===== src/rtl/ec_rec_rd_pkg.sv =====
// -----------------------------------------------------------------------------
// enc_defines
//   Shared definitions for the entropy-coder reconstruction read path:
//   the readout FSM state encodings, the reconstruction address width and
//   the luma/chroma boundary inside one LCU's word address space.
// -----------------------------------------------------------------------------
package enc_defines;

    // Word address width towards the TLB / reconstruction memory.
    localparam int unsigned EC_ADDR_W  = 9;

    // Addresses below this value are luma words, at or above are chroma.
    localparam int unsigned LUMA_WORDS = 256;

    // Readout FSM states.
    typedef enum logic [1:0] {
        ST_IDLE  = 2'd0,
        ST_RUN   = 2'd1,
        ST_DRAIN = 2'd2
    } rd_state_t;

    // True when a word address falls in the chroma part of the LCU.
    function automatic logic is_chroma(input logic [EC_ADDR_W-1:0] addr);
        return ({23'd0, addr} >= LUMA_WORDS);
    endfunction

endpackage


===== src/rtl/ec_rec_fifo.sv =====
// -----------------------------------------------------------------------------
// ec_rec_fifo
//   Two-entry FIFO between the reconstruction memory return path and the
//   downstream consumer. Push and pop may happen in the same cycle.
//
// Ports
//   clk       in   clock
//   rst_n     in   asynchronous active-low reset
//   push      in   write push_dat at the tail
//   push_dat  in   DAT_WIDTH word to store
//   pop       in   drop the head entry (only while count != 0)
//   head_dat  out  DAT_WIDTH head entry
//   count     out  number of stored entries, 0..2
// -----------------------------------------------------------------------------
module ec_rec_fifo #(
    parameter int DAT_WIDTH = 128
) (
    input  logic                 clk,
    input  logic                 rst_n,
    input  logic                 push,
    input  logic [DAT_WIDTH-1:0] push_dat,
    input  logic                 pop,
    output logic [DAT_WIDTH-1:0] head_dat,
    output logic [1:0]           count
);

    logic [DAT_WIDTH-1:0] mem_q [2];
    logic                 wr_ptr_q;
    logic                 rd_ptr_q;
    logic [1:0]           cnt_q;

    // NOTE: non-blocking assignments for every register so all flops update
    // together from the values sampled at the clock edge.
    always_ff @(posedge clk or negedge rst_n) begin
        if (!rst_n) begin
            // NOTE: the two storage words are reset as well, so the head word
            // (and hence dat_o) reads zero while in reset; this only costs two
            // small registers, unlike resetting a real memory array.
            mem_q[0] <= '0;
            mem_q[1] <= '0;
            wr_ptr_q <= 1'b0;
            rd_ptr_q <= 1'b0;
            cnt_q    <= 2'd0;
        end else begin
            if (push) begin
                mem_q[wr_ptr_q] <= push_dat;
                wr_ptr_q        <= ~wr_ptr_q;
            end
            if (pop) begin
                rd_ptr_q <= ~rd_ptr_q;
            end
            case ({push, pop})
                2'b10:   cnt_q <= cnt_q + 2'd1;
                2'b01:   cnt_q <= cnt_q - 2'd1;
                default: cnt_q <= cnt_q;
            endcase
        end
    end

    assign head_dat = mem_q[rd_ptr_q];
    assign count    = cnt_q;

    // The issuing side only requests a read when a slot is guaranteed.
    a_no_push_on_full: assert property (
        @(posedge clk) disable iff (!rst_n) !(push && (cnt_q == 2'd2))
    );
    a_no_pop_on_empty: assert property (
        @(posedge clk) disable iff (!rst_n) !(pop && (cnt_q == 2'd0))
    );

endmodule


===== src/rtl/ec_rec_rd.sv =====
// -----------------------------------------------------------------------------
// ec_rec_rd
//   Reads one LCU (ADDR_NUM words) out of the banked reconstruction memory.
//   An issue counter walks the word addresses; the TLB returns the bank and
//   ping-pong half for the current address in the same cycle. One cycle after
//   each read strobe the returned 4-bank line is narrowed to the selected bank
//   and pushed into a 2-entry FIFO whose head drives the val/rdy output.
//
// Ports
//   clk            in   clock, rising edge
//   rst_n          in   asynchronous active-low reset
//   start_i        in   one-cycle pulse, begin LCU readout (ignored unless idle)
//   busy_o         out  high from accepted start until done
//   done_o         out  one-cycle pulse after the last word is transferred
//   ec_addr_o      out  word address to the TLB (>255 is chroma)
//   ec_bank_i      in   TLB bank for ec_addr_o, same cycle
//   ec_cbank_i     in   TLB ping-pong half, same cycle
//   mem_rd_ena_o   out  memory read strobe
//   mem_rd_sel_o   out  {ec_cbank_i, ec_bank_i} at issue
//   mem_rd_addr_o  out  ec_addr_o at issue
//   mem_rd_dat_i   in   4 banks concatenated, bank 0 in LSBs, one cycle later
//   dat_val_o      out  output word valid
//   dat_o          out  output word
//   dat_rdy_i      in   downstream ready, transfer on val & rdy
// -----------------------------------------------------------------------------
module ec_rec_rd
    import enc_defines::*;
#(
    parameter int DAT_WIDTH = 128,
    parameter int ADDR_NUM  = 384
) (
    input  logic                   clk,
    input  logic                   rst_n,
    input  logic                   start_i,
    output logic                   busy_o,
    output logic                   done_o,
    output logic [8:0]             ec_addr_o,
    input  logic [1:0]             ec_bank_i,
    input  logic                   ec_cbank_i,
    output logic                   mem_rd_ena_o,
    output logic [2:0]             mem_rd_sel_o,
    output logic [8:0]             mem_rd_addr_o,
    input  logic [4*DAT_WIDTH-1:0] mem_rd_dat_i,
    output logic                   dat_val_o,
    output logic [DAT_WIDTH-1:0]   dat_o,
    input  logic                   dat_rdy_i
);

    localparam logic [8:0] LAST_ADDR = 9'(ADDR_NUM - 1);

    rd_state_t            state_q;
    logic [8:0]           iss_addr_q;   // next word address to issue
    logic [8:0]           xfer_cnt_q;   // words handed downstream this LCU
    logic                 rd_pend_q;    // a read was issued last cycle
    logic [1:0]           rd_bank_q;    // bank of that read
    logic                 busy_q;
    logic                 done_q;

    logic [1:0]           fifo_cnt;
    logic [DAT_WIDTH-1:0] fifo_head;
    logic [DAT_WIDTH-1:0] ret_dat;
    logic [2:0]           credit_used;
    logic                 pop;
    logic                 issue;
    logic                 last_xfer;

    assign dat_val_o = (fifo_cnt != 2'd0);
    assign dat_o     = fifo_head;
    assign pop       = dat_val_o & dat_rdy_i;

    // Buffered words plus the read in flight, after this cycle's pop has
    // freed its slot. Counting the pop lets a new read go out in the same
    // cycle a word leaves, which is what sustains one word per cycle.
    assign credit_used = {1'b0, fifo_cnt} + {2'b00, rd_pend_q} - {2'b00, pop};
    assign issue       = (state_q == ST_RUN) && (credit_used < 3'd2);
    assign last_xfer   = pop && (xfer_cnt_q == LAST_ADDR);

    // Returned line narrowed to the bank captured at issue.
    assign ret_dat = mem_rd_dat_i[DAT_WIDTH*int'(rd_bank_q) +: DAT_WIDTH];

    // NOTE: every output of this block gets a default before the condition,
    // otherwise the idle-cycle values would be held in inferred latches.
    always_comb begin
        mem_rd_ena_o  = 1'b0;
        mem_rd_sel_o  = 3'd0;
        mem_rd_addr_o = 9'd0;
        if (issue) begin
            mem_rd_ena_o  = 1'b1;
            mem_rd_sel_o  = {ec_cbank_i, ec_bank_i};
            mem_rd_addr_o = iss_addr_q;
        end
    end

    always_ff @(posedge clk or negedge rst_n) begin
        if (!rst_n) begin
            state_q    <= ST_IDLE;
            iss_addr_q <= 9'd0;
            xfer_cnt_q <= 9'd0;
            rd_pend_q  <= 1'b0;
            rd_bank_q  <= 2'd0;
            busy_q     <= 1'b0;
            done_q     <= 1'b0;
        end else begin
            done_q    <= 1'b0;
            rd_pend_q <= issue;
            if (issue) begin
                rd_bank_q <= ec_bank_i;
            end
            if (pop) begin
                xfer_cnt_q <= last_xfer ? 9'd0 : xfer_cnt_q + 9'd1;
            end

            case (state_q)
                ST_IDLE: begin
                    if (start_i) begin
                        state_q    <= ST_RUN;
                        iss_addr_q <= 9'd0;
                        xfer_cnt_q <= 9'd0;
                        busy_q     <= 1'b1;
                    end
                end
                ST_RUN: begin
                    if (issue) begin
                        // Wrap to 0 after the last address so the next LCU
                        // continues seamlessly from 0.
                        if (iss_addr_q == LAST_ADDR) begin
                            iss_addr_q <= 9'd0;
                            state_q    <= ST_DRAIN;
                        end else begin
                            iss_addr_q <= iss_addr_q + 9'd1;
                        end
                    end
                end
                ST_DRAIN: begin
                    if (last_xfer) begin
                        state_q <= ST_IDLE;
                        busy_q  <= 1'b0;
                        done_q  <= 1'b1;
                    end
                end
                default: state_q <= ST_IDLE;
            endcase
        end
    end

    assign busy_o    = busy_q;
    assign done_o    = done_q;
    assign ec_addr_o = iss_addr_q;

    ec_rec_fifo #(
        .DAT_WIDTH (DAT_WIDTH)
    ) u_fifo (
        .clk      (clk),
        .rst_n    (rst_n),
        .push     (rd_pend_q),
        .push_dat (ret_dat),
        .pop      (pop),
        .head_dat (fifo_head),
        .count    (fifo_cnt)
    );

endmodule


===== config.mk =====
export PLATFORM = asap7
export DESIGN_NAME = ec_rec_rd
export DESIGN_NICKNAME = d
export VERILOG_FILES = /design/src/rtl/ec_rec_rd_pkg.sv /design/src/rtl/ec_rec_fifo.sv /design/src/rtl/ec_rec_rd.sv
export SDC_FILE = /design/constraint.sdc
export NUM_CORES = 1
export LEC_CHECK = 0
export CAP_MARGIN = 10
export CORE_MARGIN = 3
export CORE_UTILIZATION = 45
export CORNER = TC
export DETAILED_ROUTE_END_ITERATION = 6
export DONT_BUFFER_PORTS = 1
export SYNTH_ARGS = -nofsm -noshare
export SYNTH_HDL_FRONTEND = slang
export SYNTH_SLANG_ARGS = --single-unit

===== constraint.sdc =====
# times in ps, capacitances in fF
create_clock -name clk -period 730 [get_ports clk]
set_input_delay 146 -clock clk [delete_from_list [all_inputs] [get_ports clk]]
set_output_delay 146 -clock clk [all_outputs]
set_load 0.5 [all_outputs]

==> results by group, run 1 <==
Run status
  • Status: finished, final reports clean

Yosys
  • Cells after synthesis: 2,393
  • Seq/Total Area, Yosys: 37.4%
  • Asr flop ratio synth: 100%
  • Avg Inst Size Synth: 0.121 sq um
  • Yosys warning total: 1
  • Synth unique cells: 34
  • Main synth FF type: DFFASRHQNx1
  • Synthesized area: 289 sq um
  • Yosys reg bits: 285

Clocking
  • Hold-fix buffers, CTS: 0
  • Post-CTS Setup Inserts: 0
  • Resized cells post-CTS: 0
  • CTS buffer count: 18
  • Longest Clk Path Bufs: 3
  • Clock latency on the worst-skew pair: 89 ps
  • CTS tree: built
  • Clock root buffer: BUFx8
  • Worst-path clk slew: 16 ps
  • # H-tree levels: 1
  • Clock sink total: 285

Final layout
  • Area growth, synth to finish: 5.53%
  • Most frequent cells in the layout: NAND2x1, INVx1, DFFASRHQNx1, TIEHIx1, OA211x2
  • Final #Nets: 3,069
  • # diodes: 0
  • Commonest non-fill, non-tap cell in the layout: NAND2x1
  • Share of cells above drive strength 1: 24.7%
  • Filler cell count: 3,382

Die
  • Site Rows: 92
  • Die Ht: 31.3 um
  • Ports: 672
  • Die Span X: 31.3 um
  • Initial core utilization: 46.0%
  • Core area: 628 sq um
  • Die area: 981 sq um

Routing
  • Final ANT Viol Nets: 0
  • Iter 0 DRT Violations: 630
  • DRC errors left: 0
  • Router iterations before antenna repair: 4
  • Post-Route WL: 8.59 mm
  • WL/cell: 3.07 um
  • Routed vias/inst: 7.38
  • Vias: 20,600

STA
  • Fmax: 1830 MHz
  • Hold Fails Final Rpt: 0
  • Slew Viols, Final: 0
  • Worst slew pin tran: 299 ps
  • Skew final: 8.95 ps
  • Final worst-path setup slack: 183 ps
  • RSZ-0062 raised after global routing: false
  • Final Cycle Share: 75.0%
  • Minimum clock period: 547 ps
  • Setup Viol. Count Final: 0
  • Fin Setup TNS: 0 ps
  • Relative slew slack: 6.42%

Global route
  • Number of global-route vias before repair: 18,700
  • Total gr overflow: 0
  • GRT Overall Usage: 9.94%
  • Global-route wire length before repair: 12.0 mm
  • Pin count of the biggest net entering global routing: 286

Worst setup path
  • Type of element capturing the critical path: output pin
  • Critical path's slowest cell: DFFASRHQNx1
  • Crit start category: register
  • Critical path class: reg -> out
  • Crit-path leading delay family: flip-flops
  • WP buf/inv: 1
  • Critical Path AT: 401 ps
  • Crit Path Max Fanout: 88
  • Slowest Stage Delay on Critical Path: 104 ps
  • Cell Chain, Critical Path: BUFx6f -> NAND2x1 -> OA21x2
  • CP required: 584 ps

Placement
  • I/O Buffers: 0
  • Final HPWL DP: 6.66 mm
  • Routability congestion estimate: 0.583
  • Setup Slack @ Placement: 272 ps

Run
  • Max-cap violations: 0

Power and ir drop
  • VDD IR max: 4.14 mV
  • Pleak: 193 nW
  • Pwr/cell area: 11,300 mW/mm^2

Hold path
  • Worst Hold Class: in -> async
## registers in the layout (all words and copies together) (netlist names)
signal and count:
ec_addr_o 9, u_fifo.wr_ptr_q 1, state_q 2, u_fifo.mem_q 256, busy_o 1, rd_bank_q 2, done_o 1, u_fifo.rd_ptr_q 1
rd_pend_q 1, xfer_cnt_q 9, u_fifo.count 2
## report_power, final
| part | total [mW] | internal (mW) | switching [mW] | leakage (nW) |
|---|---|---|---|---|
| sequential | 1.01 | 0.817 | 0.196 | 51.1 |
| combinational | 2.05 | 0.988 | 1.07 | 130 |
| clock | 0.374 | 0.204 | 0.170 | 11.5 |
## worst register-to-register path, stage by stage, from the launching register on
cell and delay, ps:
DFFASRHQNx1 121, INVx3 96, BUFx3 102, OA211x2 91, NOR2x1 16, OA21x2 23
## routing by layer
metal	part of all wire, %	wire length (um)	GRT usage, %
M2	30	2560	18.5
M3	39	3320	16.3
M4	17	1500	7.60
M5	14	1210	7.60
M6	0.012	1	0
M7	0	0	0
## cells in the mapped netlist (3+ instances only)
cell         instances  area, sq um
BUFx2              145         10.6
XNOR2x2              5        0.802
OR3x1                6        0.525
AND5x1               3        0.350
DFFASRHQNx1        285          108
INVx2                3        0.175
AO21x1             126         11.0
BUFx3                5        0.437
BUFx12f             11         2.89
OA211x2            265         30.9
OA21x2             263         26.8
AO31x2               3        0.700
AO21x2              14         1.43
OR2x2                3        0.262
INVx1              409         17.9
BUFx6f               7         1.02
AND4x1               4        0.408
AND2x2              11        0.962
AND3x1              16         1.40
BUFx4f               9         1.05
NAND2x1            517         45.2
OR4x1                5        0.510
NOR2x1             263         23.0
## path summary, 6_finish.rpt
kind | from | endpoint | slack [ps] | cells after the start
worst max-delay path | u_fifo.rd_ptr_q | dat_o[58] | 183 | 3
worst min-delay path | rst_n | u_fifo.mem_q[82] | 32 | 0
worst max register to register | rd_bank_q[1] | u_fifo.mem_q[221] | 259 | 5
worst min register to register | u_fifo.mem_q[170] | u_fifo.mem_q[170] | 71 | 2
max in group asynchronous | rst_n | u_fifo.mem_q[110] | 566 | 1
min in group clk | u_fifo.mem_q[170] | u_fifo.mem_q[170] | 71 | 2
## cells by family (layout without fill, tap and decap cells)
| group | Yosys count | count (layout) | synth area share, % |
|---|---|---|---|
| AND/OR/NAND/NOR | 833 | 833 | 25.4 |
| AO/OA/AOI/OAI | 679 | 679 | 25.0 |
| buffers and inverters | 589 | 474 | 11.8 |
| flip-flops | 285 | 285 | 37.4 |
| XOR/XNOR | 6 | 6 | 0.333 |
| other | 1 | 285 | 0.0152 |
## layout make-up
| class | instances | area (sq um) | share of cell area (%) |
|---|---|---|---|
| Clock inverter | 6 | 0.802 | 0.263 |
| Tap cell | 231 | 6.74 | 2.21 |
| Inverter | 412 | 18.1 | 5.94 |
| Timing Repair Buffer | 30 | 4.96 | 1.63 |
| Multi-Input combinational cell | 1518 | 146 | 48.1 |
| Clock buffer | 26 | 6.97 | 2.29 |
| Sequential cell | 285 | 108 | 35.5 |
| Tie cell | 285 | 12.5 | 4.09 |
## through the flow
step                util [%]  power [mW]  hold slack, ps  area (sq um)  std cells
finish                  48.5        3.44            32.3           305       2793
global route            48.5        3.60            23.6           305       2793
CTS                     48.2        3.45            39.1           303       2789
detailed placement      47.0        3.07            71.0           295       2757
global placement        47.0        3.05            71.2           295       2757
floorplan                  -        2.90            69.7           301       2677
No activity file was read; power rests on OpenSTA's default activity.
==> inputs of run 2 (changes only) <==
--- a/config.mk
+++ b/config.mk
@@ -5,6 +5,7 @@
 export SDC_FILE = /design/constraint.sdc
 export NUM_CORES = 1
 export LEC_CHECK = 0
+export ABC_AREA = 1
 export CAP_MARGIN = 10
 export CORE_MARGIN = 3
 export CORE_UTILIZATION = 45
==> constraint.sdc (replaced) <==
# times in ps, capacitances in fF
create_clock -name clk -period 515 [get_ports clk]
set_input_delay 103 -clock clk [delete_from_list [all_inputs] [get_ports clk]]
set_output_delay 103 -clock clk [all_outputs]
set_load 0.5 [all_outputs]
==> results by group, run 2 <==
Final layout
  • Share of cells above drive strength 1: 4.56%
  • Final core occ: 48.9%
  • Max reg flops: 256
  • Area growth, synth to finish: 6.37%
  • Filler cell count: 3,055
  • Final #Nets: 2,834
  • # diodes: 0
  • Final Instance Area: 293 sq um
  • Top reg by flops: u_fifo.mem_q
  • Post-Layout Cell Count: 2,505
  • Most frequent cells in the layout: NAND2x1, AO21x1, DFFASRHQNx1, TIEHIx1, NOR2x1
  • Commonest non-fill, non-tap cell in the layout: NAND2x1

Placement
  • Placed cell areas: 285 sq um
  • Routability congestion estimate: 0.593
  • Final HPWL DP: 6.60 mm
  • # placed instances: 2,472
  • I/O Buffers: 0

STA
  • Setup Viol. Count Final: 0
  • Skew final: 7.27 ps
  • Hold Fails Final Rpt: 0
  • Minimum clock period: 495 ps
  • Slew Viols, Final: 36
  • Worst slew pin tran: 353 ps
  • Fin Setup TNS: 0 ps
  • Final Cycle Share: 96.2%
  • Relative slew slack: -10.2%
  • Fmax: 2020 MHz
  • RSZ-0062 raised after global routing: false

Hold path
  • Worst Hold Class: in -> async

Clocking
  • Worst-path clk slew: 20 ps
  • Clock sink total: 285
  • # H-tree levels: 1
  • Clock root buffer: BUFx8
  • Hold-fix buffers, CTS: 1
  • Longest Clk Path Bufs: 3
  • Resized cells post-CTS: 0
  • Post-CTS Setup Inserts: 0
  • CTS tree: built
  • CTS buffer count: 17
  • Clock latency on the worst-skew pair: 87 ps

Yosys
  • Asr flop ratio synth: 100%
  • Top post-synthesis cells by area: DFFASRHQNx1, NAND2x1, AO21x1, NOR2x1, AOI21x1
  • Synth unique cells: 28
  • Synthesized area: 276 sq um
  • Top post-synthesis cells by count: NAND2x1, AO21x1, DFFASRHQNx1
  • Leading area contributor after synthesis: DFFASRHQNx1
  • Yosys warning total: 1
  • Seq/Total Area, Yosys: 39.2%
  • Main synth FF type: DFFASRHQNx1
  • Yosys reg bits: 285
  • Count leader, synth: NAND2x1
  • Avg Inst Size Synth: 0.128 sq um
  • Synth top area share: 39.2%
  • Cells after synthesis: 2,147

Routing
  • Router iterations before antenna repair: 4
  • Iter 0 DRT Violations: 576
  • Vias: 20,300
  • M2 WL: 2.57 mm
  • Final ANT Viol Nets: 0
  • Routed vias/inst: 8.10
  • WL/cell: 3.41 um
  • Routed wl M4: 1.49 mm
  • Post-Route WL: 8.55 mm
  • DRC errors left: 0
  • WL M3: 3.36 mm

Die
  • Ports: 672
  • Die area: 946 sq um
  • Core area: 600 sq um
  • Die Span X: 30.8 um
  • Die Ht: 30.8 um
  • Initial core utilization: 46.0%
  • Site Rows: 90

Worst setup path
  • Critical path class: reg -> out
  • Critical Path AT: 392 ps
  • Crit Path Max Fanout: 100
  • Crit start category: register
  • Type of element capturing the critical path: output pin
  • CP required: 412 ps

Run
  • Max-cap violations: 0

Power and ir drop
  • VDD IR max: 4.86 mV
  • Total power: 4.29 mW
  • Pwr/cell area: 14,600 mW/mm^2
  • Pleak: 177 nW

Global route
  • Global-route wire length before repair: 12.0 mm
  • GRT Overall Usage: 10.2%
  • Total gr overflow: 0
  • Pin count of the biggest net entering global routing: 143
  • Number of global-route vias before repair: 18,400

Run status
  • Status: complete, but fails checks
  • Failing checks: slew limit
## run 2: cell count changes after synthesis, moves of 117 or more
| cell | before | now |
|---|---|---|
| OA21x2 | 263 | 5 |
| NAND2x1 | 517 | 400 |
| AOI21x1 | 2 | 136 |
| INVx1 | 409 | 154 |
| OAI21x1 | 2 | 136 |
| OA211x2 | 265 | 0 |
| AO21x1 | 126 | 392 |
| AO32x1 | 0 | 130 |
## run 2: through the flow
stage,setup slack [ps],hold WS (ps)
2_1_floorplan,209,55.2
3_3_place_gp,159,57.3
3_5_place_dp,152,57.6
4_1_cts,90.8,15.8
5_1_grt,21.3,11.0
6_report,19.8,15.3
## run 2: layout make-up
class	count	area [sq um]	area share, %
tie cells	285	12.5	4.25
clock inverters	2	0.204	0.0696
inverters	160	7.36	2.51
clock buffers	27	6.42	2.19
well taps	180	5.25	1.79
flip-flops and latches	285	108	36.8
repair buffers	52	7.68	2.62
multi-input cells	1514	146	49.7
## run 2: critical path: stages (launching register included)
cell and delay, ps:
DFFASRHQNx1 73, BUFx10 39, NOR2x1 48, AO21x1 35
## run 2: final timing paths
kind	slack, ps	start	end	depth (start not counted)
min in group clk	37	ec_bank_i[1]	rd_bank_q[1]	2
min reg2reg	58	busy_o	busy_o	1
max in group asynchronous	389	rst_n	u_fifo.mem_q[100]	2
min	15	rst_n	u_fifo.mem_q[73]	1
max reg2reg	130	rd_bank_q[1]	u_fifo.mem_q[133]	6
max	20	u_fifo.rd_ptr_q	dat_o[15]	3
## run 2: kinds of logic after synthesis
| family | Yosys count | synth area share (%) |
|---|---|---|
| xor gates and xnor gates | 4 | 0.233 |
| other | 1 | 0.0159 |
| AOI/OAI and AO/OA | 803 | 29.9 |
| buffers and inverters | 347 | 7.90 |
| and+or+nand+nor | 707 | 22.8 |
| DFF | 285 | 39.2 |
## run 2: power breakdown
group | switching (mW) | total (mW) | internal, mW
Clock | 0.229 | 0.487 | 0.258
Sequential | 0.169 | 1.25 | 1.08
Combinational | 1.60 | 2.56 | 0.958
Total | 2.00 | 4.29 | 2.30
## run 2: per-layer routing
| layer | up-vias | part of all wire [%] | global-route usage (%) |
|---|---|---|---|
| M1 | 7254 | - | - |
| M7 | - | 0 | 0 |
| M3 | 1592 | 39 | 17.0 |
| M4 | 484 | 17 | 7.47 |
| M5 | 2 | 13 | 7.31 |
| M6 | 0 | 0 | 0 |
| M2 | 11000 | 30 | 19.7 |
==> inputs of run 3 (changes only) <==
--- a/config.mk
+++ b/config.mk
@@ -7,11 +7,11 @@
 export LEC_CHECK = 0
 export ABC_AREA = 1
 export CAP_MARGIN = 10
-export CORE_MARGIN = 3
 export CORE_UTILIZATION = 45
 export CORNER = TC
 export DETAILED_ROUTE_END_ITERATION = 6
 export DONT_BUFFER_PORTS = 1
+export PLACE_DENSITY = 0.63
 export SYNTH_ARGS = -nofsm -noshare
 export SYNTH_HDL_FRONTEND = slang
 export SYNTH_SLANG_ARGS = --single-unit
==> results by group, run 3 (synthesis gave the netlist of run 2 again) <==
Die
  • Initial core utilization: 45.5%
  • Die Span X: 26.8 um
  • Ports: 672
  • Die area: 716 sq um
  • Die Ht: 26.8 um
  • Site Rows: 91
  • Core area: 606 sq um

Power and ir drop
  • VDD IR max: 5.03 mV
  • Reg power frac: 29.1%
  • Internal power: 2.32 mW
  • Comb pwr share: 58.7%
  • Switch share: 46.1%
  • Total power: 4.30 mW
  • Pleak: 177 nW
  • Clock Power Share: 12.2%
  • Sw power: 1.98 mW
  • Pwr/cell area: 14,700 mW/mm^2

Final layout
  • Final #Nets: 2,834
  • Post-Layout Cell Count: 2,509
  • Commonest non-fill, non-tap cell in the layout: NAND2x1
  • Share of cells above drive strength 1: 4.64%
  • Filler cell count: 3,097
  • # diodes: 0
  • Max reg flops: 256
  • Final Instance Area: 293 sq um
  • Most frequent cells in the layout: NAND2x1, AO21x1, DFFASRHQNx1, TIEHIx1, NOR2x1
  • Area growth, synth to finish: 6.28%
  • Top reg by flops: u_fifo.mem_q
  • Final core occ: 48.3%

Worst setup path
  • Critical path class: reg -> reg
  • Crit start category: register
  • Cell Chain, Critical Path: INVx11 -> BUFx24 -> BUFx3 -> NAND2x1 -> AO32x1 -> NOR2x1 -> AO21x1
  • CP required: 593 ps
  • Critical Path AT: 525 ps
  • Type of element capturing the critical path: register
  • Crit Path Max Fanout: 82
  • Slowest Stage Delay on Critical Path: 91 ps
  • Critical path's slowest cell: DFFASRHQNx1

STA
  • Final Cycle Share: 86.9%
  • RSZ-0062 raised after global routing: false
  • Relative slew slack: -2.02%
  • Fin Setup TNS: 0 ps
  • Hold Fails Final Rpt: 0
  • Hold_ws: 14.7 ps
  • Setup Viol. Count Final: 0
  • Skew final: 9.96 ps
  • Fmax: 2240 MHz
  • Worst slew pin tran: 326 ps
  • Minimum clock period: 447 ps
  • Slew Viols, Final: 13
  • Final worst-path setup slack: 67.7 ps

Clocking
  • CTS buffer count: 18
  • Worst-path clk slew: 16 ps
  • Longest Clk Path Bufs: 3
  • Clock root buffer: BUFx8
  • CTS tree: built
  • Clock sink total: 285
  • # H-tree levels: 1
  • Clock latency on the worst-skew pair: 89 ps
  • Resized cells post-CTS: 0

Placement
  • Final HPWL DP: 5.05 mm
  • # placed instances: 2,471
  • Setup Slack @ Placement: 114 ps
  • Routability congestion estimate: 0.603
  • I/O Buffers: 0
  • Placed cell areas: 284 sq um

Routing
  • DRC errors left: 0
  • WL/cell: 2.79 um
  • Vias: 20,300
  • Post-Route WL: 6.99 mm
  • Router iterations before antenna repair: 4
  • Iter 0 DRT Violations: 530
  • Routed vias/inst: 8.09
  • Final ANT Viol Nets: 0

Global route
  • GRT Overall Usage: 11.1%
  • Global-route wire length before repair: 10.3 mm
  • Pin count of the biggest net entering global routing: 283
  • Total gr overflow: 0
  • Number of global-route vias before repair: 18,600

Run status
  • Status: complete, but fails checks
  • Failing checks: slew limit

Hold path
  • Worst Hold Class: in -> async

Run
  • Max-cap violations: 0
run 3: cell types whose count changed in the layout (fill, tap and decap cells not counted):
cell	before	now
BUFx10	5	2
BUFx6f	12	15
BUFx2	5	2
BUFx3	30	29
BUFx16f	14	16
INVx5	2	3
INVx3	2	5
BUFx8	7	10
BUFx24	6	3
run 3: routing by layer:
layer	part of all wire, %	GRT usage [%]	vias to the layer above	wire (um)
M5	7.5	3.94	2	526
M1	-	-	7256	-
M4	14	5.18	439	952
M3	46	21.4	1516	3210
M7	0	0	-	0
M6	0	0	0	0
M2	33	24.4	11100	2310
run 3: path summary, 6_finish.rpt:
| check | startpoint | endpoint | slack [ps] | cells after the start |
|---|---|---|---|---|
| hold reg to reg | busy_o | busy_o | 58 | 1 |
| hold / removal | rst_n | u_fifo.mem_q[80] | 15 | 1 |
| setup reg to reg | rd_bank_q[0] | u_fifo.mem_q[151] | 68 | 7 |
| setup / recovery | rd_bank_q[0] | u_fifo.mem_q[151] | 68 | 7 |
| min in group clk | ec_bank_i[1] | rd_bank_q[1] | 35 | 2 |
| max in group asynchronous | rst_n | u_fifo.mem_q[253] | 399 | 1 |
run 3: cell type report:
class / instances / area, sq um / share of cell area [%]
clock buffers: 26 / 6.91 / 2.36
multi-input cells: 1514 / 146 / 49.8
flip-flops and latches: 285 / 108 / 36.9
inverters: 160 / 7.36 / 2.51
repair buffers: 51 / 6.56 / 2.24
clock inverters: 6 / 0.525 / 0.179
tie cells: 285 / 12.5 / 4.25
well taps: 182 / 5.31 / 1.81
run 3: worst max-delay path: cells and delay by family (launching register included):
| kind | cells | cell delay, ps |
|---|---|---|
| buffers and inverters | 3 | 157 |
| flip-flops | 1 | 91 |
| AO/OA/AOI/OAI | 2 | 65 |
| AND/OR/NAND/NOR | 2 | 29 |
run 3: power by group through the flow:
stage | clock network (mW) | logic (mW) | registers [mW]
6_report | 0.525 | 2.52 | 1.25
5_1_grt | 0.551 | 2.66 | 1.27
3_5_place_dp | 0 | 2.51 | 1.27
2_1_floorplan | 0 | 2.27 | 1.24
3_3_place_gp | 0 | 2.48 | 1.26
4_1_cts | 0.533 | 2.52 | 1.25
run 3: what timing repair did:
item	CTS	global route
setup buffers	0	0
hold buffers	1	2
endpoints found under the setup margin	0	0
hold endpoints to repair	4	60
